## config.mk

```make
export PLATFORM = ihp-sg13g2
export DESIGN_NAME = bus_arbiter
export DESIGN_NICKNAME = d
export VERILOG_FILES = /design/src/rtl/bus_arbiter.sv
export SDC_FILE = /design/constraint.sdc
export NUM_CORES = 1
export LEC_CHECK = 0
export ABC_AREA = 0
export CELL_PAD_IN_SITES_DETAIL_PLACEMENT = 1
export CELL_PAD_IN_SITES_GLOBAL_PLACEMENT = 2
export CORE_ASPECT_RATIO = 1.5
export CORE_MARGIN = 22
export CORE_UTILIZATION = 22
export DETAILED_ROUTE_END_ITERATION = 10
export DONT_BUFFER_PORTS = 1
export GPL_ROUTABILITY_DRIVEN = 0
export GPL_TIMING_DRIVEN = 0
export PLACE_DENSITY = 0.87
export SLEW_MARGIN = 15
export SYNTH_ARGS = -nofsm -noshare
export SYNTH_HDL_FRONTEND = slang
export SYNTH_SLANG_ARGS = --single-unit
```

## constraint.sdc

```tcl
create_clock -name i_clk -period 0.8 [get_ports i_clk]
set_input_delay 0.12 -clock i_clk [delete_from_list [all_inputs] [get_ports i_clk]]
set_output_delay 0.12 -clock i_clk [all_outputs]
set_load 0.05 [all_outputs]
```

## src/rtl/bus_arbiter.sv

```systemverilog
// Two-master round-robin arbiter in front of memmap: one whole transaction per registered grant.
// Optional grant watchdog enabled by defining BUS_ARB_TIMEOUT_EN.
module bus_arbiter #(
    parameter int unsigned DATA_WIDTH     = 32,
    parameter int unsigned TIMEOUT_CYCLES = 256
) (
    input  logic                    i_clk,
    input  logic                    i_rst,
    input  logic [31:0]             i_m0_addr,
    input  logic [DATA_WIDTH-1:0]   i_m0_data,
    input  logic                    i_m0_wr_valid,
    output logic                    o_m0_wr_ready,
    input  logic [DATA_WIDTH/8-1:0] i_m0_bwe,
    output logic [DATA_WIDTH-1:0]   o_m0_data,
    output logic                    o_m0_rd_valid,
    input  logic                    i_m0_rd_ready,
    input  logic [31:0]             i_m1_addr,
    input  logic [DATA_WIDTH-1:0]   i_m1_data,
    input  logic                    i_m1_wr_valid,
    output logic                    o_m1_wr_ready,
    input  logic [DATA_WIDTH/8-1:0] i_m1_bwe,
    output logic [DATA_WIDTH-1:0]   o_m1_data,
    output logic                    o_m1_rd_valid,
    input  logic                    i_m1_rd_ready,
    output logic [31:0]             o_s_addr,
    output logic [DATA_WIDTH-1:0]   o_s_data,
    output logic [DATA_WIDTH/8-1:0] o_s_bwe,
    output logic                    o_s_wr_valid,
    input  logic                    i_s_wr_ready,
    input  logic [DATA_WIDTH-1:0]   i_s_data,
    input  logic                    i_s_rd_valid,
    output logic                    o_s_rd_ready,
    output logic [1:0]              o_grant,
    output logic                    o_timeout
);

    typedef enum logic [1:0] {StIdle, StOwn0, StOwn1} state_e;

    state_e state_q, state_d;
    logic   last_served_q, last_served_d;

    logic                    owned, own_sel;
    logic [31:0]             sel_addr;
    logic [DATA_WIDTH-1:0]   sel_data;
    logic [DATA_WIDTH/8-1:0] sel_bwe;
    logic                    sel_wr, sel_rd, sel_req, done, timeout_hit;
    logic                    resp_wr_ready, resp_rd_valid;
    logic [DATA_WIDTH-1:0]   resp_data;

    if (TIMEOUT_CYCLES < 2 || TIMEOUT_CYCLES > 65536) begin : g_bad_timeout
        $error("TIMEOUT_CYCLES must fit the 16-bit watchdog");
    end

    assign owned    = (state_q != StIdle);
    assign own_sel  = (state_q == StOwn1);
    assign sel_addr = own_sel ? i_m1_addr     : i_m0_addr;
    assign sel_data = own_sel ? i_m1_data     : i_m0_data;
    assign sel_bwe  = own_sel ? i_m1_bwe      : i_m0_bwe;
    assign sel_wr   = own_sel ? i_m1_wr_valid : i_m0_wr_valid;
    assign sel_rd   = own_sel ? i_m1_rd_ready : i_m0_rd_ready;
    assign sel_req  = owned & (sel_wr | sel_rd);
    // A pending write masks the read, so only the write handshake can complete.
    assign done     = owned & ((sel_wr & i_s_wr_ready) | (~sel_wr & sel_rd & i_s_rd_valid));

`ifdef BUS_ARB_TIMEOUT_EN
    logic [15:0] wdog_q, wdog_d;

    assign timeout_hit = sel_req & ~done & (wdog_q == 16'(TIMEOUT_CYCLES - 1));
    assign wdog_d      = owned ? wdog_q + 16'd1 : 16'd0;

    always_ff @(posedge i_clk) begin
        if (i_rst) begin
            wdog_q <= 16'd0;
        end else begin
            wdog_q <= wdog_d;
        end
    end
`else
    assign timeout_hit = 1'b0;
`endif

    always_comb begin
        state_d       = state_q;
        last_served_d = last_served_q;
        o_s_addr      = '0;
        o_s_data      = '0;
        o_s_bwe       = '0;
        o_s_wr_valid  = 1'b0;
        o_s_rd_ready  = 1'b0;
        o_timeout     = 1'b0;
        resp_wr_ready = 1'b0;
        resp_rd_valid = 1'b0;
        resp_data     = '0;
        case (state_q)
            StIdle: begin
                // On a tie the master that was not served last wins.
                if ((i_m0_wr_valid | i_m0_rd_ready) &&
                    (!(i_m1_wr_valid | i_m1_rd_ready) || last_served_q)) begin
                    state_d = StOwn0;
                end else if (i_m1_wr_valid | i_m1_rd_ready) begin
                    state_d = StOwn1;
                end
            end
            StOwn0, StOwn1: begin
                if (timeout_hit) begin
                    o_timeout     = 1'b1;
                    resp_wr_ready = sel_wr;
                    resp_rd_valid = ~sel_wr;
                end else begin
                    o_s_addr      = sel_addr;
                    o_s_data      = sel_data;
                    o_s_bwe       = sel_bwe;
                    o_s_wr_valid  = sel_wr;
                    o_s_rd_ready  = sel_rd & ~sel_wr;
                    resp_wr_ready = sel_wr & i_s_wr_ready;
                    resp_rd_valid = sel_rd & ~sel_wr & i_s_rd_valid;
                    resp_data     = i_s_data;
                end
                if (!sel_req) begin
                    state_d = StIdle;
                end else if (done || timeout_hit) begin
                    state_d       = StIdle;
                    last_served_d = own_sel;
                end
            end
            default: state_d = StIdle;
        endcase
        o_m0_wr_ready = resp_wr_ready & ~own_sel;
        o_m0_rd_valid = resp_rd_valid & ~own_sel;
        o_m0_data     = own_sel ? '0 : resp_data;
        o_m1_wr_ready = resp_wr_ready & own_sel;
        o_m1_rd_valid = resp_rd_valid & own_sel;
        o_m1_data     = own_sel ? resp_data : '0;
    end

    assign o_grant = {state_q == StOwn1, state_q == StOwn0};

    always_ff @(posedge i_clk) begin
        if (i_rst) begin
            state_q       <= StIdle;
            last_served_q <= 1'b1;
        end else begin
            state_q       <= state_d;
            last_served_q <= last_served_d;
        end
    end

endmodule

```

==> results of run 1 <==
[stage by stage]
step / instance area, um^2 / hold WS [ns] / worst slack, ns
after CTS: 4730 / 0.0795 / -0.412
final: 5060 / 0.0852 / -0.406
after global placement: 2910 / 0.242 / -0.295
after global routing: 5060 / 0.0803 / -0.454
after floorplan: 2910 / 0.234 / -0.112
after detailed placement: 3040 / 0.240 / -0.796
[timing repair]
action,CTS,global route
setup buffers,33,5
pin swaps,48,60
setup endpoints to repair,143,143
gates resized for setup,150,46
[cell usage after synthesis (all sizes together)]
master,instances,area (um^2)
a21oi,3,27.2
a22oi,68,738
and2,66,599
and3,1,12.7
buf,25,236
dfrbpq,3,147
inv,71,388
mux2,2,36.3
nand2,3,21.8
nand2b,1,14.5
nand3,2,18.1
nand3b,4,50.8
nor2,4,29.0
nor2b,3,27.2
nor3,4,36.3
nor4,1,10.9
o21ai,5,45.4
tiehi,1,7.26
tielo,1,7.26
[final timing paths]
check	startpoint	to	slack, ns	cells past startpoint
setup / recovery	state_q[0]	o_s_addr[28]	-0.41	9
hold / removal	i_rst	last_served_q	0.09	2
hold reg to reg	last_served_q	last_served_q	0.34	2
setup reg to reg	state_q[0]	last_served_q	-0.34	8
[layer usage]
metal / routed length (um) / vias up / track usage / part of all wire
Metal5: 0 / - / 0 / 0
Metal4: 131 / 0 / 0 / 0.0080
Metal3: 7220 / 26 / 0.141 / 0.44
Metal2: 9020 / 1069 / 0.231 / 0.55
Metal1: - / 997 / - / -
[worst max-delay path: stages (launching register included)]
cell and delay [ns]:
dfrbpq_2 0.19, nand2b_2 0.10, inv_4 0.03, buf_8 0.07
buf_16 0.08, buf_16 0.07, buf_16 0.07, buf_8 0.07
a22oi_1 0.11, inv_2 0.13
[flip-flops by register name, indices dropped and copies added (netlist names)]
register       flops
state_q            2
last_served_q      1
[power breakdown]
group,internal [W],switching [W],total (W)
registers,0.000222,0.00000841,0.000231
clock network,0.000140,0.0000519,0.000192
logic,0.00154,0.00205,0.00359
total,0.00190,0.00212,0.00401
[cell type report]
| cell class | instances | area [um^2] |
|---|---|---|
| sequential | 3 | 151 |
| tie | 4 | 29.0 |
| clock buffer | 3 | 43.5 |
| clock inverter | 1 | 5.44 |
| buffer | 22 | 811 |
| timing repair buffer | 58 | 1640 |
| fill | 767 | 5980 |
| multi-input combinational | 167 | 1800 |
| inverter | 71 | 579 |
[kinds of logic after synthesis]
group / count (synthesis)
mux: 2
buf+inv: 96
flops: 3
compound gates: 76
other cells: 2
simple gates: 89
==> impl_results.rst, run 1 <==
.. list-table::
   :header-rows: 1

   * - Metric
     - Value
   * - Status
     - complete, but fails checks
   * - Violations in the final reports
     - negative setup slack
   * - Via density per instance
     - 6.36
   * - TritonCTS Sinks
     - 3
   * - DRC
     - 0
   * - Crit path setup slack, layout
     - -0.406 ns
   * - Number of iterations in the first detailed-routing pass
     - 4
   * - Accumulated negative setup slack
     - -46.33 ns
   * - Final core utilization
     - 0.459
   * - Via count of the first global-routing pass
     - 2050
   * - Root Driver
     - buf_4
   * - Count of maximum capacitance violations
     - 0
   * - Count of vias placed by the detailed router
     - roughly 2100
   * - Relative area change from synthesis to final layout
     - 106%
   * - Worst skew pair latency
     - about 0.15 ns
   * - Tmin final
     - approximately 1.2 ns
   * - Power per Cell Area
     - 792 nW/um^2
   * - Wire length of the first global-routing pass
     - 21400 um
   * - Final setup violating endpoints
     - 143
   * - Multiplexer area fraction after synthesis
     - 0.0148
   * - Area of the die
     - 22600 um^2
   * - Relative slew slack
     - 0.762
   * - Total power draw
     - 0.00401 W
   * - Distinct cells, synth
     - 22
   * - Num ports
     - 317
   * - Global-route total usage across every layer
     - 0.0902
   * - CP endpoint kind
     - output port
   * - Most used cells in the layout excluding fill and tap cells
     - 68 x a22oi_1, 66 x and2_2, 52 x inv_2, 37 x buf_16, 27 x buf_8
   * - Placed Instances
     - 288
   * - Starting Density
     - 0.222
   * - Remaining antenna violation count
     - 0
   * - Port Buf Inserts
     - 0
   * - Leakage power total
     - 429 nW
   * - Quantity of hold-fixing buffers added after cts
     - 0
   * - Period utilisation layout
     - 1.51
   * - Aggregate global routing overflow
     - 0
   * - Core footprint
     - approximately 11000 um^2
   * - Sequential cell area fraction in the yosys report
     - 0.0599
   * - Htree depth
     - 1
   * - Data arrival time at the worst-slack endpoint
     - 1.09 ns
   * - VDD IR-drop max
     - 5.70 mV
   * - Number of DRC markers after the initial detailed-route iteration
     - just over 90
   * - Class of the worst hold path
     - in -> reg
   * - Required time reported for the critical path endpoint
     - between 0.6 and 0.7 ns
   * - Number of register bits inferred by synthesis
     - 3
   * - Kind of critical path
     - reg -> out
   * - Post-Syn Area
     - 2450 um^2
   * - Horizontal die dimension
     - 130 um
   * - Clock tree from TritonCTS
     - built
   * - Cts bufs inserted
     - 3
   * - Clock Tree Buf Depth
     - 2
   * - Setup skew after layout
     - 0.00185 ns
   * - Tapcell Cnt
     - 0
   * - Number of antenna violations at the first check in global routing
     - 0
   * - Pin count of the biggest net entering global routing
     - 11
   * - Transition at the pin with the smallest max-transition slack
     - 0.596 ns
   * - Combinational family with the most area after synthesis
     - simple AND/OR/NAND/NOR gates
   * - RSZ-0062 raised after global routing
     - yes
   * - Post-detailed-placement half-perimeter wirelength
     - 13900 um
   * - Share of layout cells above drive strength 1
     - 0.660
   * - Compound-Gate Fraction of Synth Area
     - 0.330
   * - Synthesized chip area reported by yosys
     - 2450 um^2
   * - Final hold violations
     - 0
   * - Max-fanout violation count
     - 0
   * - Number of non-filler instances in the completed layout
     - 329
   * - Highest Clock Rate
     - 829 MHz
   * - Wirelength per Cell
     - approximately 50 um
   * - Syn. warnings
     - 1
   * - Instance count of the mapped netlist
     - 268
   * - Critical path launch point type
     - flip-flop
   * - Clock edge transition at the registers on the reported setup and hold paths
     - 0.03 ns
   * - Parity-gate share of the synthesized area counting xor and xnor cells
     - 0
   * - Y dimension of the die
     - 173 um
   * - Routed wire length
     - approximately 16000 um
   * - Max-slew violations
     - 0
   * - Number of placement rows
     - 34
   * - Mapped Avg Cell Area
     - 9.16 um^2
   * - Post-synthesis share of cell area spent on and, or, nand and nor gates
     - 0.334
   * - Most frequent standard cell in the layout excluding fill and tap cells
     - a22oi_1
   * - Maximum fanout encountered on the critical timing path
     - 7
   * - Diode count
     - 0
   * - Number of nets in the layout
     - about 510
Note: power is estimated with default switching activity, not from simulation.
==> inputs of run 2 (changes only) <==
--- a/config.mk
+++ b/config.mk
@@ -5,7 +5,7 @@
 export SDC_FILE = /design/constraint.sdc
 export NUM_CORES = 1
 export LEC_CHECK = 0
-export ABC_AREA = 0
+export ABC_AREA = 1
 export CELL_PAD_IN_SITES_DETAIL_PLACEMENT = 1
 export CELL_PAD_IN_SITES_GLOBAL_PLACEMENT = 2
 export CORE_ASPECT_RATIO = 1.5
==> impl_results.rst, run 2 <==
.. list-table::
   :header-rows: 1

   * - Metric
     - Value
   * - Design area
     - 5570 um^2 (+10%)
   * - Worst skew pair latency
     - 0.15 ns (about the same)
   * - Setup skew after layout
     - 0.00320 ns (+0.00135 ns)
   * - CP endpoint kind
     - output port
   * - Hold wc startpoint
     - i_rst
   * - Relative area change from synthesis to final layout
     - 93.6%
   * - Wire length of the first global-routing pass
     - 23700 um (+11%)
   * - Highest-delay cell along the critical path
     - dfrbpq_2
   * - Maximum fanout encountered on the critical timing path
     - 3 (-4)
   * - Htree depth
     - 1 (unchanged)
   * - Biggest register
     - state_q
   * - Final hold violations
     - 0 (unchanged)
   * - Global-route total usage across every layer
     - 0.0894 (-0.000841)
   * - Required time reported for the critical path endpoint
     - 0.68 ns (about the same)
   * - Class of the worst hold path
     - in -> reg
   * - Most numerous cell in the Yosys netlist
     - inv_1
   * - Instance count of the mapped netlist
     - 377 (+41%)
   * - Port Buf Inserts
     - 0 (unchanged)
   * - Status
     - complete, but fails checks
   * - Predominant post-synthesis flop cell
     - dfrbpq_1
   * - Area of the die
     - 25300 um^2 (+12%)
   * - Kind of critical path
     - reg -> out
   * - Crit path setup slack, layout
     - -0.624 ns (-0.218 ns)
   * - Via count of the first global-routing pass
     - 2480 (+21%)
   * - Y dimension of the die
     - 184 um (+6.2%)
   * - Mapped Avg Cell Area
     - 7.63 um^2 (-17%)
   * - Total power draw
     - 0.00615 W (+53%)
   * - Highest Clock Rate
     - 702 MHz (-15%)
   * - Leakage power total
     - 452 nW (+5.5%)
   * - Post-place instance area
     - 3650 um^2 (+20%)
   * - Number of DRC markers after the initial detailed-route iteration
     - 130 (+41%)
   * - Number of placement rows
     - 36 (+5.9%)
   * - Diode count
     - 0 (unchanged)
   * - Num ports
     - 317 (unchanged)
   * - FF+latch area
     - 151 um^2 (unchanged)
   * - RSZ-0062 raised after global routing
     - yes
   * - Hold path depth
     - 1 (-1)
   * - Multi-input gate area
     - 2210 um^2 (+23%)
   * - Top cell types by occurrence after synthesis
     - 106 x inv_1, 80 x nand2_1, 70 x nor2_1, 68 x o21ai_1, 22 x buf_1
   * - Data arrival time at the worst-slack endpoint
     - 1.30 ns (+0.21 ns)
   * - Transition at the pin with the smallest max-transition slack
     - 0.626 ns (+0.0302 ns)
   * - Count of maximum capacitance violations
     - 0 (unchanged)
   * - Leading post-synthesis cells by cell area
     - o21ai_1 21%, nand2_1 20%, inv_1 20%
   * - Critical path launch point type
     - flip-flop
   * - Clock edge transition at the registers on the reported setup and hold paths
     - 0.03 ns (about the same)
   * - Clock tree from TritonCTS
     - built
   * - Metal2 wire length
     - 9220 um (+2.3%)
   * - Top-area cell type share of the netlist area
     - 0.214 (-0.0864)
   * - Post-Syn Area
     - 2880 um^2 (+17%)
   * - Pin count of the biggest net entering global routing
     - 9 (-2)
   * - Violations in the final reports
     - negative setup slack
   * - Via density per instance
     - 5.56 (-13%)
   * - Number of register bits inferred by synthesis
     - 3 (unchanged)
   * - Max-slew violations
     - 0 (unchanged)
   * - Cts bufs inserted
     - 3 (unchanged)
   * - Final setup violating endpoints
     - 143 (unchanged)
   * - Critical path buffers and inverters
     - 6 (-1)
   * - Clock Tree Buf Depth
     - 2 (unchanged)
   * - Total of fill cells in the finished design
     - 983 (+28%)
   * - Core footprint
     - 12700 um^2 (+15%)
   * - Count of vias placed by the detailed router
     - 2546 (+22%)
   * - Number of nets in the layout
     - 635 (+25%)
   * - Most frequent standard cell in the layout excluding fill and tap cells
     - inv_1
   * - Biggest regs
     - state_q: 2 flops, last_served_q: 1 flops
   * - Cell type with the largest total area after synthesis
     - o21ai_1
   * - Power per Cell Area
     - 1100 nW/um^2 (+39%)
   * - Peak per-stage delay on the critical path
     - 0.21 ns (+0.02 ns)
   * - VDD IR-drop max
     - 9.41 mV (+65%)
   * - Cell family with the largest share of critical-path delay
     - simple AND/OR/NAND/NOR gates
   * - Starting Density
     - 0.227 (+0.00478)
   * - Sequential cell area fraction in the yosys report
     - 0.0511 (-0.00886)
   * - DRC
     - 0 (unchanged)
   * - Distinct cells, synth
     - 22 (unchanged)
   * - Share of layout cells above drive strength 1
     - 0.378 (-0.282)
   * - Most used cells in the layout excluding fill and tap cells
     - 106 x inv_1, 70 x nand2_1, 69 x nor2_2, 68 x o21ai_1, 34 x buf_16
   * - Aggregate global routing overflow
     - 0 (unchanged)
   * - Tapcell Cnt
     - 0 (unchanged)
   * - Cell-by-cell trace of the critical path
     - buf_8 > inv_8 > nand2_2 > buf_1 > buf_1 > nand2_2 > nand2_2 > nand3_1 > buf_4 > buf_1 > nor2_2
   * - Number of iterations in the first detailed-routing pass
     - 4 (unchanged)
   * - Period utilisation layout
     - 1.78 (+0.272)
   * - Syn. warnings
     - 1 (unchanged)
   * - Worst setup path startpoint
     - state_q[0]
   * - Routed wire length
     - 18100 um (+10%)
   * - Wirelength per Cell
     - 39.4 um (-21%)
   * - Root Driver
     - buf_4
   * - Flip-flop count of the largest register after layout
     - 2 (unchanged)
   * - Number of antenna violations at the first check in global routing
     - 0 (unchanged)
   * - Post-detailed-placement half-perimeter wirelength
     - 15400 um (+10%)
   * - Max-fanout violation count
     - 0 (unchanged)
   * - Relative slew slack
     - 0.750 (-0.0120)
   * - Startpoint of the worst register-to-register path
     - state_q[0]
   * - Count of cells along the worst register-to-register path
     - 14 (+6)
   * - Metal4 Wirelength
     - 465 um (+250%)
   * - Routed length on Metal3
     - 8370 um (+16%)
   * - Tmin final
     - 1.42 ns (+0.218 ns)
   * - Remaining antenna violation count
     - 0 (unchanged)
   * - Number of logic stages on the critical path including buffering
     - 11 (+2)
   * - Horizontal die dimension
     - 137 um (+5.5%)
   * - TritonCTS Sinks
     - 3 (unchanged)
## run 2: cell count changes in the layout (fill, tap and decap cells not counted), moves of 17 or more
cell / before / now
a22oi_1: 68 / 1
and2_2: 66 / 0
inv_1: 2 / 106
inv_2: 52 / 0
inv_4: 18 / 1
nand2_1: 2 / 70
nor2_2: 2 / 69
o21ai_1: 5 / 68
## run 2: metal layers
layer | vias to the layer above | track usage | share of wire
Metal5 | - | 0 | 0.00039
Metal4 | 2 | 0 | 0.026
Metal3 | 70 | 0.140 | 0.46
Metal2 | 1225 | 0.229 | 0.51
Metal1 | 1249 | - | -
## run 2: layout make-up
class / instances / area share
buffer: 25 / 0.133
clock buffer: 3 / 0.00782
clock inverter: 1 / 0.000977
inverter: 108 / 0.111
multi-input combinational: 239 / 0.397
sequential: 3 / 0.0270
tie: 4 / 0.00521
timing repair buffer: 75 / 0.318
## run 2: where the power goes
part / total, W / internal, W / switching [W]
clock: 0.000191 / 0.000140 / 0.0000506
sequential: 0.000260 / 0.000241 / 0.0000187
combinational: 0.00570 / 0.00230 / 0.00340
## run 2: cell families after synthesis
group	count (synthesis)	synth area share
buffers and inverters	133	0.278
AO/OA/AOI/OAI	72	0.229
AND/OR/NAND/NOR	167	0.437
other	2	0.00504
flip-flops	3	0.0511
## run 2: timing repair
item,4_1_cts,5_1_grt
cloned,0,0
gates resized for setup,131,62
hold buffers,0,0
setup buffers,44,24
endpoints found under the setup margin,143,143
pin swaps,47,37
## run 2: worst paths after layout
check,to,slack [ns]
setup / recovery,o_m0_rd_valid,-0.62
hold / removal,state_q[0],0.01
setup reg to reg,state_q[1],-0.60
hold reg to reg,last_served_q,0.39
## run 2: stage by stage
step                      hold WS (ns)  TNS [ns]  utilization  instances  setup WS (ns)
after floorplan                  0.173    -20.88            -        379         -0.298
after global placement           0.176    -35.45        0.275        379         -0.448
after detailed placement         0.176    -81.38        0.288        401         -0.993
after CTS                       0.0174    -71.32        0.402        448         -0.594
after global routing            0.0129    -82.47        0.440        458         -0.710
final                           0.0138    -74.49        0.440        458         -0.624
==> inputs of run 3 (changes only) <==
--- a/config.mk
+++ b/config.mk
@@ -16,6 +16,7 @@
 export GPL_ROUTABILITY_DRIVEN = 0
 export GPL_TIMING_DRIVEN = 0
 export PLACE_DENSITY = 0.87
+export SETUP_SLACK_MARGIN = 0.5
 export SLEW_MARGIN = 15
 export SYNTH_ARGS = -nofsm -noshare
 export SYNTH_HDL_FRONTEND = slang
==> impl_results.rst, run 3 (synthesized netlist as in run 2, its figures left out) <==
.. list-table::
   :header-rows: 1

   * - Metric
     - Value
   * - Status
     - complete, but fails checks
   * - Violations in the final reports
     - negative setup slack
   * - Remaining antenna violation count
     - 0 (unchanged)
   * - Core footprint
     - 12700 um^2 (unchanged)
   * - Clock Tree Buf Depth
     - 2 (unchanged)
   * - VDD IR-drop max
     - 11.3 mV (+20%)
   * - Wire length of the first global-routing pass
     - 23500 um (-0.52%)
   * - Via count of the first global-routing pass
     - 2487 (+0.28%)
   * - Pin count of the biggest net entering global routing
     - 11 (+2)
   * - Root Driver
     - buf_4
   * - Share of layout cells above drive strength 1
     - 0.385 (+0.00706)
   * - Number of non-filler instances in the completed layout
     - 447 (-2.4%)
   * - CP endpoint kind
     - output port
   * - Count of cells along the worst register-to-register path
     - 14 (unchanged)
   * - Y dimension of the die
     - 184 um (unchanged)
   * - Crit path setup slack, layout
     - -0.622 ns (+0.00232 ns)
   * - Clock edge transition at the registers on the reported setup and hold paths
     - 0.03 ns (about the same)
   * - Cts bufs inserted
     - 3 (unchanged)
   * - Cell-by-cell trace of the critical path
     - inv_4 > nand2_2 > buf_2 > buf_8 > buf_8 > buf_16 > o21ai_1
   * - Tapcell Cnt
     - 0 (unchanged)
   * - Via density per instance
     - 5.52 (-0.76%)
   * - Number of iterations in the first detailed-routing pass
     - 4 (unchanged)
   * - Metal2 wire length
     - 9380 um (+1.6%)
   * - Number of antenna violations at the first check in global routing
     - 0 (unchanged)
   * - Hold wc startpoint
     - i_rst
   * - Starting Density
     - 0.227 (unchanged)
   * - Power per Cell Area
     - 1120 nW/um^2 (+1.4%)
   * - Most used cells in the layout excluding fill and tap cells
     - 106 x inv_1, 69 x nor2_2, 68 x o21ai_1, 64 x nand2_1, 44 x buf_16
   * - Number of nets in the layout
     - 624 (-1.7%)
   * - RSZ-0062 raised after global routing
     - yes
   * - Switching power as a share of total power
     - 0.548 (-0.0155)
   * - Critical path launch point type
     - flip-flop
   * - Routed length on Metal3
     - 8240 um (-1.6%)
   * - Biggest register
     - state_q
   * - TritonCTS Sinks
     - 3 (unchanged)
   * - Final core utilization
     - 0.453 (+0.0130)
   * - Area of the die
     - 25300 um^2 (unchanged)
   * - Number of DRC markers after the initial detailed-route iteration
     - 110 (-15%)
   * - DRC
     - 0 (unchanged)
   * - Count of vias placed by the detailed router
     - 2466 (-3.1%)
   * - Port Buf Inserts
     - 0 (unchanged)
   * - Final setup violating endpoints
     - 143 (unchanged)
   * - Aggregate global routing overflow
     - 0 (unchanged)
   * - Fraction of power consumed by combinational cells
     - 0.929 (+0.002)
   * - Number of placement rows
     - 36 (unchanged)
   * - Worst setup path startpoint
     - state_q[1]
   * - Worst skew pair latency
     - 0.15 ns (about the same)
   * - Hold path depth
     - 1 (unchanged)
   * - Transition at the pin with the smallest max-transition slack
     - 0.601 ns (-0.0247 ns)
   * - Maximum fanout encountered on the critical timing path
     - 8 (+5)
   * - Quantity of hold-fixing buffers added after cts
     - 0 (unchanged)
   * - Flip-flop count of the largest register after layout
     - 2 (unchanged)
   * - Required time reported for the critical path endpoint
     - 0.68 ns (about the same)
   * - Most common cell on crit path
     - buf_8
   * - Data arrival time at the worst-slack endpoint
     - 1.30 ns (about the same)
   * - Diode count
     - 0 (unchanged)
   * - Period utilisation layout
     - 1.78 (-0.00289)
   * - Global-route total usage across every layer
     - 0.0882 (-0.00119)
   * - Most frequent standard cell in the layout excluding fill and tap cells
     - inv_1
   * - Wirelength per Cell
     - 40.1 um (+1.6%)
   * - Post-detailed-placement half-perimeter wirelength
     - 15300 um (-0.44%)
   * - Clock network fraction of total power
     - 0.030 (about the same)
   * - Leakage power total
     - 455 nW (+0.49%)
   * - Placed Instances
     - 400 (-0.25%)
   * - Tmin final
     - 1.42 ns (-0.00232 ns)
   * - Num ports
     - 317 (unchanged)
   * - Clock tree from TritonCTS
     - built
   * - Final hold violations
     - 0 (unchanged)
   * - Routed wire length
     - 17900 um (-0.79%)
   * - Htree depth
     - 1 (unchanged)
   * - Metal4 Wirelength
     - 253 um (-46%)
   * - Relative slew slack
     - 0.760 (+0.00984)
   * - Max-fanout violation count
     - 0 (unchanged)
   * - Horizontal die dimension
     - 137 um (unchanged)
   * - Sequential Power Share
     - 0.041 (about the same)
   * - Total of fill cells in the finished design
     - 954 (-3.0%)
   * - Max-slew violations
     - 0 (unchanged)
   * - Peak per-stage delay on the critical path
     - 0.47 ns (+0.26 ns)
   * - Count of maximum capacitance violations
     - 0 (unchanged)
   * - Sw Pwr
     - 0.00352 W (+1.5%)
   * - Kind of critical path
     - reg -> out
   * - Relative area change from synthesis to final layout
     - 99.3%
   * - Biggest regs
     - state_q: 2 flops, last_served_q: 1 flops
   * - Startpoint of the worst register-to-register path
     - state_q[1]
   * - Class of the worst hold path
     - in -> reg
   * - Setup skew after layout
     - 0.00319 ns (-0.0000148 ns)
   * - Power Internal
     - 0.00290 W (+8.1%)
   * - Highest Clock Rate
     - 703 MHz (+0.16%)
   * - Highest-delay cell along the critical path
     - o21ai_1
run 3: cell count changes in the layout (fill, tap and decap cells not counted):
cell / previous run / this run
a21oi_1: 0 / 1
inv_8: 2 / 1
buf_2: 12 / 10
buf_8: 25 / 18
nand2_2: 13 / 19
buf_4: 11 / 4
a21oi_2: 2 / 1
buf_16: 34 / 44
inv_16: 0 / 1
buf_1: 21 / 16
nand2_1: 70 / 64
run 3: area by class of cell:
class	count	area, um^2	area share
clock buffer	3	43.5	0.00759
buffer	25	862	0.150
inverter	108	635	0.111
tie	4	29.0	0.00506
multi-input combinational	239	2230	0.389
clock inverter	1	5.44	0.000949
timing repair buffer	64	1780	0.310
sequential	3	151	0.0263
run 3: metal layers:
layer | global-route usage | vias up | part of all wire
Metal3 | 0.143 | 45 | 0.46
Metal1 | - | 1230 | -
Metal4 | 0.000374 | 4 | 0.014
Metal2 | 0.219 | 1187 | 0.52
Metal5 | 0 | - | 0.0032
run 3: final timing paths:
check | end | slack (ns)
min reg2reg | last_served_q | 0.40
min | state_q[0] | 0.01
max | o_s_data[4] | -0.62
max reg2reg | state_q[1] | -0.60
run 3: per-stage QoR:
step	hold WS [ns]	worst slack [ns]	total power [W]	TNS, ns	cell area [um^2]
after floorplan	0.173	-0.298	0.00361	-20.97	3510
after global placement	0.175	-0.430	0.00403	-35.75	3510
after detailed placement	0.176	-1.13	0.00423	-90.05	3670
after CTS	0.0165	-0.598	0.00552	-68.74	4870
after global routing	0.00903	-0.697	0.00667	-81.65	5740
final	0.0147	-0.622	0.00643	-73.85	5740
run 3: power groups by stage:
| stage | Combinational (W) | Clock (W) | Sequential, W |
|---|---|---|---|
| CTS | 0.00507 | 0.000193 | 0.000259 |
| global route | 0.00620 | 0.000207 | 0.000267 |
| floorplan | 0.00334 | 0 | 0.000265 |
| finish | 0.00597 | 0.000194 | 0.000265 |
| detailed placement | 0.00396 | 0 | 0.000271 |
| global placement | 0.00376 | 0 | 0.000270 |
run 3: timing repair:
item	CTS	global route
endpoints found under the setup margin	143	143
resized for setup	109	78
setup buffers	25	17
pin swaps	51	44
run 3: worst max-delay path: cells and delay by family, from the launching register on:
kind                   cells  cell delay [ns]
AO/OA/AOI/OAI              1             0.47
buffers and inverters      5             0.37
flip-flops                 1             0.21
AND/OR/NAND/NOR            1             0.09
